<file path="src/rtl/bcd_counter_pkg.sv">
// Shared BCD types, digit limits and the binary-to-BCD conversion used for
// load and wrap values.
package bcd_counter_pkg;

    typedef logic [3:0] bcd_digit_t;

    localparam bcd_digit_t BCD_MAX_DIGIT  = 4'd9;
    localparam bcd_digit_t BCD_MIN_DIGIT  = 4'd0;
    localparam int         BCD_MAX_DIGITS = 8;
    localparam int         BCD_MAX_W      = BCD_MAX_DIGITS * 4;

    // Converts value into packed BCD, least significant digit in bits [3:0].
    // Only the low 'digits' digits are filled; the rest stay zero.
    function automatic logic [BCD_MAX_W-1:0] bin_to_bcd(input logic [31:0] value,
                                                         input int digits);
        logic [BCD_MAX_W-1:0] result;
        logic [31:0]          rem;
        logic [31:0]          dig;
        result = '0;
        rem    = value;
        for (int i = 0; i < BCD_MAX_DIGITS; i++) begin
            if (i < digits) begin
                dig              = rem % 32'd10;
                result[i*4 +: 4] = dig[3:0];
                rem              = rem / 32'd10;
            end
        end
        return result;
    endfunction

endpackage

</file>
<file path="src/rtl/bcd_digit.sv">
// Combinational single BCD digit cell: +1 with carry out, -1 with borrow out.
// Chained by the counter top so that carry/borrow ripple upward.
module bcd_digit
    import bcd_counter_pkg::*;
(
    input  logic [3:0] digit_in,
    input  logic       up,
    input  logic       down,
    output logic [3:0] digit_out,
    output logic       carry,
    output logic       borrow
);

    always_comb begin
        digit_out = digit_in;
        carry     = 1'b0;
        borrow    = 1'b0;
        if (up && !down) begin
            if (digit_in == BCD_MAX_DIGIT) begin
                digit_out = BCD_MIN_DIGIT;
                carry     = 1'b1;
            end else begin
                digit_out = digit_in + 4'd1;
            end
        end else if (down && !up) begin
            if (digit_in == BCD_MIN_DIGIT) begin
                digit_out = BCD_MAX_DIGIT;
                borrow    = 1'b1;
            end else begin
                digit_out = digit_in - 4'd1;
            end
        end
    end

endmodule

</file>
<file path="src/rtl/bcd_updown_counter.sv">
// Up/down counter with programmable ceiling, saturate/wrap mode, parallel load,
// and a BCD shadow count kept in step through a ripple chain of digit cells.
module bcd_updown_counter
    import bcd_counter_pkg::*;
#(
    parameter int DIGITS    = 2,
    parameter int MAX_COUNT = 25,
    parameter int BW        = $clog2(MAX_COUNT + 1)
) (
    input  logic                  clk,
    input  logic                  reset,
    input  logic                  inc,
    input  logic                  dec,
    input  logic                  wrap_en,
    input  logic                  load,
    input  logic [BW-1:0]         load_val,
    output logic [BW-1:0]         count,
    output logic [DIGITS*4-1:0]   bcd,
    output logic                  at_max,
    output logic                  at_min,
    output logic                  ovf,
    output logic                  unf
);

    localparam int                BCD_W   = DIGITS * 4;
    localparam logic [BW-1:0]     MAX_CNT = BW'(MAX_COUNT);
    localparam logic [BCD_W-1:0]  MAX_BCD = BCD_W'(bin_to_bcd(32'(MAX_COUNT), DIGITS));

    logic [BW-1:0]    count_q, count_d;
    logic [BCD_W-1:0] bcd_q, bcd_d;
    logic             at_max_q, at_max_d;
    logic             at_min_q, at_min_d;
    logic             ovf_q, ovf_d;
    logic             unf_q, unf_d;

    logic             do_inc, do_dec;
    logic [BW-1:0]    load_clamped;
    logic [BCD_W-1:0] bcd_step;
    logic [DIGITS:0]  up_chain, down_chain;
    logic             chain_unused;

    assign do_inc = inc & ~dec;
    assign do_dec = dec & ~inc;

    // The registered boundary flags gate the chain, so it only ever steps
    // strictly inside [0, MAX_COUNT]; wrap is handled by direct assignment.
    assign up_chain[0]   = do_inc & ~at_max_q;
    assign down_chain[0] = do_dec & ~at_min_q;

    generate
        for (genvar gi = 0; gi < DIGITS; gi++) begin : g_digit
            bcd_digit u_digit (
                .digit_in  (bcd_q[gi*4 +: 4]),
                .up        (up_chain[gi]),
                .down      (down_chain[gi]),
                .digit_out (bcd_step[gi*4 +: 4]),
                .carry     (up_chain[gi+1]),
                .borrow    (down_chain[gi+1])
            );
        end
    endgenerate

    assign chain_unused = up_chain[DIGITS] | down_chain[DIGITS];

    assign load_clamped = (load_val > MAX_CNT) ? MAX_CNT : load_val;

    always_comb begin
        count_d = count_q;
        bcd_d   = bcd_q;
        ovf_d   = 1'b0;
        unf_d   = 1'b0;
        if (load) begin
            count_d = load_clamped;
            bcd_d   = BCD_W'(bin_to_bcd(32'(load_clamped), DIGITS));
        end else if (do_inc) begin
            if (at_max_q) begin
                ovf_d = 1'b1;
                if (wrap_en) begin
                    count_d = '0;
                    bcd_d   = '0;
                end
            end else begin
                count_d = count_q + BW'(1);
                bcd_d   = bcd_step;
            end
        end else if (do_dec) begin
            if (at_min_q) begin
                unf_d = 1'b1;
                if (wrap_en) begin
                    count_d = MAX_CNT;
                    bcd_d   = MAX_BCD;
                end
            end else begin
                count_d = count_q - BW'(1);
                bcd_d   = bcd_step;
            end
        end
        at_max_d = (count_d == MAX_CNT);
        at_min_d = (count_d == '0);
    end

    always_ff @(posedge clk) begin
        if (!reset) begin
            count_q  <= '0;
            bcd_q    <= '0;
            at_max_q <= 1'b0;
            at_min_q <= 1'b1;
            ovf_q    <= 1'b0;
            unf_q    <= 1'b0;
        end else begin
            count_q  <= count_d;
            bcd_q    <= bcd_d;
            at_max_q <= at_max_d;
            at_min_q <= at_min_d;
            ovf_q    <= ovf_d;
            unf_q    <= unf_d;
        end
    end

    assign count  = count_q;
    assign bcd    = bcd_q;
    assign at_max = at_max_q;
    assign at_min = at_min_q;
    assign ovf    = ovf_q;
    assign unf    = unf_q;

endmodule

</file>
<file path="config.mk">
export PLATFORM = ihp-sg13g2
export DESIGN_NAME = bcd_updown_counter
export DESIGN_NICKNAME = d
export VERILOG_FILES = /design/src/rtl/bcd_counter_pkg.sv /design/src/rtl/bcd_digit.sv /design/src/rtl/bcd_updown_counter.sv
export SDC_FILE = /design/constraint.sdc
export NUM_CORES = 1
export LEC_CHECK = 0
export BUFFER_PORTS_ARGS = -buffer_cell sg13g2_buf_2
export CAP_MARGIN = 20
export CORE_ASPECT_RATIO = 1.25
export CORE_UTILIZATION = 59
export CTS_CLUSTER_SIZE = 7
export DETAILED_ROUTE_END_ITERATION = 6
export PLACE_DENSITY_LB_ADDON = 0.2
export SYNTH_ARGS = -nofsm -noshare
export SYNTH_HDL_FRONTEND = slang
export SYNTH_HIERARCHICAL = 1
export SYNTH_SLANG_ARGS = --single-unit
</file>
<file path="constraint.sdc">
create_clock -name clk -period 2.3 [get_ports clk]
set_clock_uncertainty 0.2 [all_clocks]
set_input_delay 0.345 -clock clk [delete_from_list [all_inputs] [get_ports clk]]
set_output_delay 0.345 -clock clk [all_outputs]
set_load 0.01 [all_outputs]
</file>
==> results.yml, run 1 <==
setup_path:
  required_ns: 2.17
  worstPathMaxFanout: 5
  cp_cell_sequence: "buf_2, nand2b_1, nor2_1, nor2b_1, nand2_1, nor3_1, nand2b_1, mux2_2, nor3_1, a21o_1, a21oi_1, o21ai_1, a21oi_1, nor2_1"
  end_kind: "register"
  worstSetupPathType: "input pin to register"
  slowest_delay_ns: 0.22
  worst_setup_path_start_kind: "input pin"
  crit_slowest_cell: "nor3_1"
  arrival_ns: 1.80
drt:
  routed-via-count: 1809
  wl_um: 6190
  vias_per_cell: 6.17
  wl_per_cell_um: 21.1
  drt.antenna.violating_nets: 0
  dr.pass1.iters: 4
  drc: 0
  drtIter0Drc: 129
sta:
  min_period_ns: 1.94
  max_slew_margin: 0.817
  hold_slack_ns: 0.112
  fin_ws_ns: 0.362
  fin_crit_sh: 0.843
  worst-slew-pin-transition_ns: 0.458
  hold_viol: 0
  grt_setup_unrepaired: "false"
  fin_tns_setup_ns: 0
  fmax_mhz: 516
  slew_violations: 0
  setup_viol: 0
  drv_fanout: 0
floorplanning:
  tap_cells: 0
  pin_count: 28
  die_w_um: 99.6
  die_area_um2: 11500
  die_h_um: 116
  core_um2: 5110
  rows: 21
  start_util: 0.603
global_routing:
  grt_pass1_wl_um: 10100
  grt_max_degree: 9
  overflow: 0
  antenna_found_initial: 0
  grtUsageTotal: 0.0760
  grt_pass1_vias: 1732
finish:
  diodes: 0
  post-route-util: 0.674
  fin_nets: 303
  syn2layout_area_growth_pct: 11.8
  layout-drive-gt1-share: 0.140
power_and_ir_drop:
  leakage_nw: 115
  powerDensity_nw_per_um2: 224
  ir_worst_vdd_v: 0.00141
  total_power_mw: 0.773
placed_design:
  dp_slack_ns: 0.204
  place_hpwl_um: 4900
  place.gp.congestion: 0.488
  io_buffers: 27
cts:
  ctsResizeCount: 0
  cts.clk_slew.worst_paths_ns: 0.04
  cts_buffers: 5
  postCtsSetupBuffers: 0
  clk_path_buf_depth: 2
  cts.sinks: 17
  cts_tree: "built"
  clock_latency_ns: 0.19
  htree_levels: 2
  cts_root_buf: "buf_4"
  hold_buffers: 0
flow_run:
  cap_viol_max_count: 0
synth:
  syn_area_um2: 3080
  synth_cells: 236
  yosys_warnings: 5
  avgSynthCellArea_um2: 13.1
worst_hold_path:
  hold_path.class: "input pin to register"
status:
  outcome: "finished clean"
cell usage in the layout, fill, tap and decap left out, drive strengths merged, types with 2 or more instances in the layout:
cell and n:
a21o 5, a21oi 14, a221oi 11, a22oi 9, and2 7, buf 53
dfrbpq 17, inv 11, mux2 8, nand2 15, nand2b 20, nand3 8
nand3b 5, nand4 6, nor2 25, nor2b 16, nor3 12, nor4 5
o21ai 20, or2 5, tiehi 17, xnor2 2
per-stage QoR:
stage                     instances  cell area [µm²]
final                           293             3440
after global routing            293             3440
after CTS                       293             3440
after detailed placement        285             3350
after global placement          285             3350
after floorplan                 252             3200
flip-flops by register name, summed over array words and instances, names as in the netlist:
signal / count
at_max: 1
at_min: 1
bcd: 8
count: 5
ovf: 1
unf: 1
worst max-delay path: cells and delay by family:
family / cells / cell delay [ns]
muxes: 1 / 0.17
and+or+nand+nor: 8 / 0.96
buffers and inverters: 1 / 0.08
AOI/OAI and AO/OA: 4 / 0.27
power by group:
group          total, mW  internal [mW]  switching [mW]
Sequential         0.436          0.420          0.0161
Clock              0.162         0.0839          0.0781
Combinational      0.175         0.0770          0.0977
Total              0.773          0.581           0.192
metal layers:
layer	track usage	up-vias	routed length [µm]
Metal4	0	0	318
Metal2	0.215	795	3540
Metal5	0	-	0
Metal1	-	952	-
Metal3	0.0995	62	2330
final cells by class:
| class | count | area, µm² |
|---|---|---|
| fill | 293 | 1660 |
| sequential | 17 | 833 |
| clock buffer | 5 | 72.6 |
| tie | 17 | 123 |
| multi-input combinational | 195 | 1960 |
| inverter | 8 | 43.5 |
| clock inverter | 3 | 16.3 |
| timing repair buffer | 48 | 397 |
worst paths after layout:
path,startpoint,to,slack [ns],depth (start not counted)
max,inc,bcd[5]$_SDFFE_PN0P_,0.36,14
min,reset,at_min$_SDFF_PN1_,0.11,2
max reg2reg,at_min$_SDFF_PN1_,bcd[5]$_SDFFE_PN0P_,0.45,12
min reg2reg,bcd[4]$_SDFFE_PN0P_,bcd[4]$_SDFFE_PN0P_,0.15,2
(Power assumes the default switching activity.)
==> run 2, diff against run 1 <==
Settings changed: ABC_AREA set to 1, CORE_UTILIZATION 59 to 53.
Clock period 2.3 ns to 1.7 ns, I/O delays scaled along.
==> run 2 against run 1 <==
Via count is 1.9% higher. Clock power increased by 36%. Final area grew 1.3%. Count of clock-buffer cells in the layout is the same. First-iteration DRC count is 38% higher. Largest cell class unchanged. Utilization decreased by 0.12 points. Worst setup slack got worse by 0.29 ns.
==> results.yml, run 2 <==
cts:
  clock_latency_ns: 0.19
  cts_root_buf: "buf_4"
  clk_path_buf_depth: 2
  hold_buffers: 0
  cts_tree: "built"
  cts.clk_slew.worst_paths_ns: 0.04
  htree_levels: 2
  cts_buffers: 5
  cts.sinks: 17
power_and_ir_drop:
  ir_worst_vdd_v: 0.00395
  total_power_mw: 1.03
  power_frac_seq: 0.574
  internal_power_mw: 0.768
  p_clk_frac: 0.214
  swShare: 0.256
  p_switching_mw: 0.264
  powerDensity_nw_per_um2: 296
  leakage_nw: 115
  power_frac_comb: 0.212
finish:
  post-route-util: 0.673
  layout-drive-gt1-share: 0.177
  diodes: 0
  final_common_cell: "nand2_1"
  syn2layout_area_growth_pct: 22.5
  fin_nets: 343
  fin_cells: 333
  largest_reg_flops: 8
  mostFrequentLayoutCells: "nand2_1, inv_1, buf_2"
drt:
  drtIter0Drc: 178
  vias_per_cell: 5.54
  routed-via-count: 1844
  wl_um: 6560
  drc: 0
  drt.antenna.violating_nets: 0
  wl_metal3_um: 2250
  wl_metal2_um: 3740
  wl_per_cell_um: 19.7
  dr.pass1.iters: 4
  metal4_wirelength_um: 567
setup_path:
  ff2ff_setup_slack_ns: 0.07
  crit_path_end: "bcd[5]$_SDFFE_PN0P_"
  end_kind: "register"
  required_ns: 1.56
  r2r_end: "bcd[5]$_SDFFE_PN0P_"
  worst_setup_path_start_kind: "input pin"
  worstPathMaxFanout: 4
  worstSetupPathType: "input pin to register"
  reg2reg_from: "at_min$_SDFF_PN1_"
  arrival_ns: 1.49
  crit_start: "inc"
  r2r_cells: 14
synth:
  yosys_warnings: 5
  avgSynthCellArea_um2: 11.0
  syn_area_um2: 2850
  synth_cells: 259
sta:
  slew_violations: 0
  min_period_ns: 1.63
  fin_ws_ns: 0.0725
  hold_viol: 0
  fmax_mhz: 614
  setup_viol: 0
  fin_crit_sh: 0.957
  worst-slew-pin-transition_ns: 0.237
  drv_fanout: 0
  max_slew_margin: 0.905
  hold_slack_ns: 0.0421
placed_design:
  place.gp.congestion: 0.483
  dp.cells: 323
  dp_slack_ns: -0.165
  io_buffers: 27
  place_hpwl_um: 5360
status:
  outcome: "finished clean"
global_routing:
  grt_pass1_vias: 1734
  grt_max_degree: 9
  grtUsageTotal: 0.0808
  antenna_found_initial: 0
  overflow: 0
  grt_pass1_wl_um: 10600
floorplanning:
  rows: 21
  die_h_um: 117
  tap_cells: 0
  die_w_um: 101
  die_area_um2: 11800
  pin_count: 28
  core_um2: 5180
  start_util: 0.550
flow_run:
  cap_viol_max_count: 0
worst_hold_path:
  hold_path.class: "input pin to register"
## run 2: power groups by stage
stage,clock [mW],combinational (mW),sequential (mW)
final,0.221,0.219,0.593
after global routing,0.246,0.246,0.596
after CTS,0.226,0.214,0.592
after detailed placement,0,0.212,0.598
after global placement,0,0.209,0.597
after floorplan,0,0.133,0.598
## run 2: worst min-delay path by stage
stage / from / cells after the start / slack, ns / end
2_1_floorplan: reset / 1 / 0.12 / at_min$_SDFF_PN1_
3_3_place_gp: bcd[6]$_SDFFE_PN0P_ / 2 / 0.16 / bcd[6]$_SDFFE_PN0P_
3_5_place_dp: bcd[6]$_SDFFE_PN0P_ / 2 / 0.17 / bcd[6]$_SDFFE_PN0P_
4_1_cts: reset / 2 / 0.04 / at_min$_SDFF_PN1_
5_1_grt: reset / 2 / 0.05 / at_min$_SDFF_PN1_
6_report: reset / 2 / 0.04 / at_min$_SDFF_PN1_
## run 2: area by class of cell
cell class | count | area, µm²
Timing Repair Buffer | 53 | 441
Multi-Input combinational cell | 204 | 1780
Tie cell | 17 | 123
Inverter | 34 | 220
Clock buffer | 5 | 72.6
Sequential cell | 17 | 835
Fill cell | 304 | 1690
Clock inverter | 3 | 16.3
## run 2: metal layers
metal / part of all wire / global-route usage / vias up
Metal5: 0 / 0 / -
Metal4: 0.086 / 0.00437 / 0
Metal3: 0.34 / 0.0991 / 95
Metal2: 0.57 / 0.232 / 777
Metal1: - / - / 972
## run 2: stage by stage
step                setup TNS [ns]  area [µm²]
floorplan                        0        2960
global placement            -0.272        3360
detailed placement          -0.481        3360
CTS                              0        3450
global route               -0.0151        3490
finish                           0        3490
## run 2: what timing repair did
item / CTS / global route
resized for setup: 0 / 7
endpoints found under the setup margin: 0 / 4
setup buffers: 0 / 2
## run 2: critical path, stage by stage
cell      delay (ns)
buf_4           0.07
inv_4           0.03
nand2_2         0.05
nor2_2          0.10
inv_4           0.04
nor2_2          0.06
nand3_1         0.14
nor2_2          0.14
inv_4           0.04
nor2_2          0.10
nand2_2         0.08
a21oi_2         0.07
nor2_1          0.04
nand2_1         0.04
o21ai_1         0.06
nand2b_1        0.10
a21oi_2         0.08
==> run 3, diff against run 2 <==
Settings changed: CORE_UTILIZATION 53 to 45, GPL_TIMING_DRIVEN set to 0.
==> run 3 against run 2 <==
Final area grew 1.2%. Count of clock-buffer cells in the layout is the same. Global-route usage shrank 1.4 points. Hold slack gained 0.010 ns. Register-to-register slack worse by 0.03 ns. Critical path depth is the same. Clock power about the same. Flip-flop and latch count did not move. First-iteration DRC count decreased by 46%. Critical endpoint is now bcd[7]$_SDFFE_PN0P_.
==> results.yml, run 3 (synthesis gave the netlist of run 2 again) <==
status:
  outcome: "finished clean"
flow_run:
  cap_viol_max_count: 0
placed_design:
  placed_cell_area_um2: 3230
  io_buffers: 27
  place_hpwl_um: 4950
  place.gp.congestion: 0.494
  dp_slack_ns: -0.357
sta:
  worst-slew-pin-transition_ns: 0.249
  slew_violations: 0
  hold_slack_ns: 0.0522
  fmax_mhz: 596
  max_slew_margin: 0.900
  setup_viol: 0
  fin_crit_sh: 0.986
  min_period_ns: 1.68
  grt_setup_unrepaired: "true"
  drv_fanout: 0
  hold_viol: 0
  fin_ws_ns: 0.0232
finish:
  multi_input_area_um2: 1790
  fin_nets: 345
  largest_reg_flops: 8
  final_common_cell: "nand2_1"
  mostFrequentLayoutCells: "nand2_1, inv_1, buf_1"
  n_fill_cell: 418
  seq_area_um2: 838
  post-route-util: 0.576
  syn2layout_area_growth_pct: 23.9
  layout-drive-gt1-share: 0.191
  design_area_um2: 3530
  diodes: 0
global_routing:
  grt_pass1_wl_um: 9810
  grt_max_degree: 9
  antenna_found_initial: 0
  grtUsageTotal: 0.0668
  overflow: 0
  grt_pass1_vias: 1633
floorplanning:
  die_w_um: 106
  die_area_um2: 13200
  die_h_um: 124
  rows: 23
  tap_cells: 0
  pin_count: 28
  core_um2: 6130
  start_util: 0.464
power_and_ir_drop:
  leakage_nw: 165
  powerDensity_nw_per_um2: 292
  ir_worst_vdd_v: 0.00991
  total_power_mw: 1.03
setup_path:
  worstSetupPathType: "input pin to register"
  cp_cell_sequence: "buf_8, inv_4, nand2_2, nor2_2, inv_4, nor2_2, nand3_1, nor2_2, inv_4, nor2_2, buf_1, nand3_1, nand2_1, nand2_2, nand2_2, nand4_1, a21oi_1"
  required_ns: 1.56
  crit_slowest_cell: "nand3_1"
  worst_setup_path_start_kind: "input pin"
  worstPathMaxFanout: 4
  arrival_ns: 1.54
  slowest_delay_ns: 0.14
  end_kind: "register"
  cp_common_cell: "nor2_2"
cts:
  cts_buffers: 5
  cts_root_buf: "buf_4"
  clk_path_buf_depth: 2
  cts_tree: "built"
  hold_buffers: 0
  clock_latency_ns: 0.19
  cts.clk_slew.worst_paths_ns: 0.04
  cts.sinks: 17
  htree_levels: 2
drt:
  drt.antenna.violating_nets: 0
  dr.pass1.iters: 4
  vias_per_cell: 5.44
  wl_um: 6420
  routed-via-count: 1822
  drtIter0Drc: 96
  wl_per_cell_um: 19.2
  drc: 0
worst_hold_path:
  hold_path.class: "input pin to register"
[run 3: cell type report]
class	count	area share
Tie cell	17	0.0349
Inverter	34	0.0622
Sequential cell	17	0.237
Multi-Input combinational cell	204	0.507
Clock buffer	5	0.0206
Clock inverter	3	0.00462
Timing Repair Buffer	52	0.125
Buffer	3	0.00822
[run 3: power by group]
part | switching (mW) | internal (mW)
Clock | 0.106 | 0.113
Sequential | 0.0237 | 0.570
Combinational | 0.131 | 0.0877
[run 3: path summary, 6_finish.rpt]
path	slack, ns	endpoint	cells after the start	start
worst max register to register	0.04	bcd[7]$_SDFFE_PN0P_	14	at_min$_SDFF_PN1_
worst min register to register	0.15	bcd[2]$_SDFFE_PN0P_	2	bcd[2]$_SDFFE_PN0P_
worst max-delay path	0.02	bcd[7]$_SDFFE_PN0P_	17	inc
worst min-delay path	0.05	at_min$_SDFF_PN1_	2	reset
[run 3: worst max-delay path: cells and delay by family]
family                 cells  cell delay [ns]
AO/OA/AOI/OAI              1             0.09
buffers and inverters      5             0.26
AND/OR/NAND/NOR           11             0.93
[run 3: layer usage]
metal   track usage  wire length [µm]  vias up
Metal5            0                 0        -
Metal4      0.00214               475        0
Metal3       0.0875              2310       70
Metal2        0.188              3640      776
Metal1            -                 -      976
[run 3: through the flow]
step                      instances  TNS [ns]
final                           335         0
after global routing            335    -0.215
after CTS                       316         0
after detailed placement        305     -1.40
after global placement          302     -1.40
after floorplan                 275         0
[run 3: timing repair]
action	CTS	global route
setup buffers	3	19
resized for setup	5	8
endpoints found under the hold margin	0	0
setup endpoints to repair	4	4
pin swaps	2	11
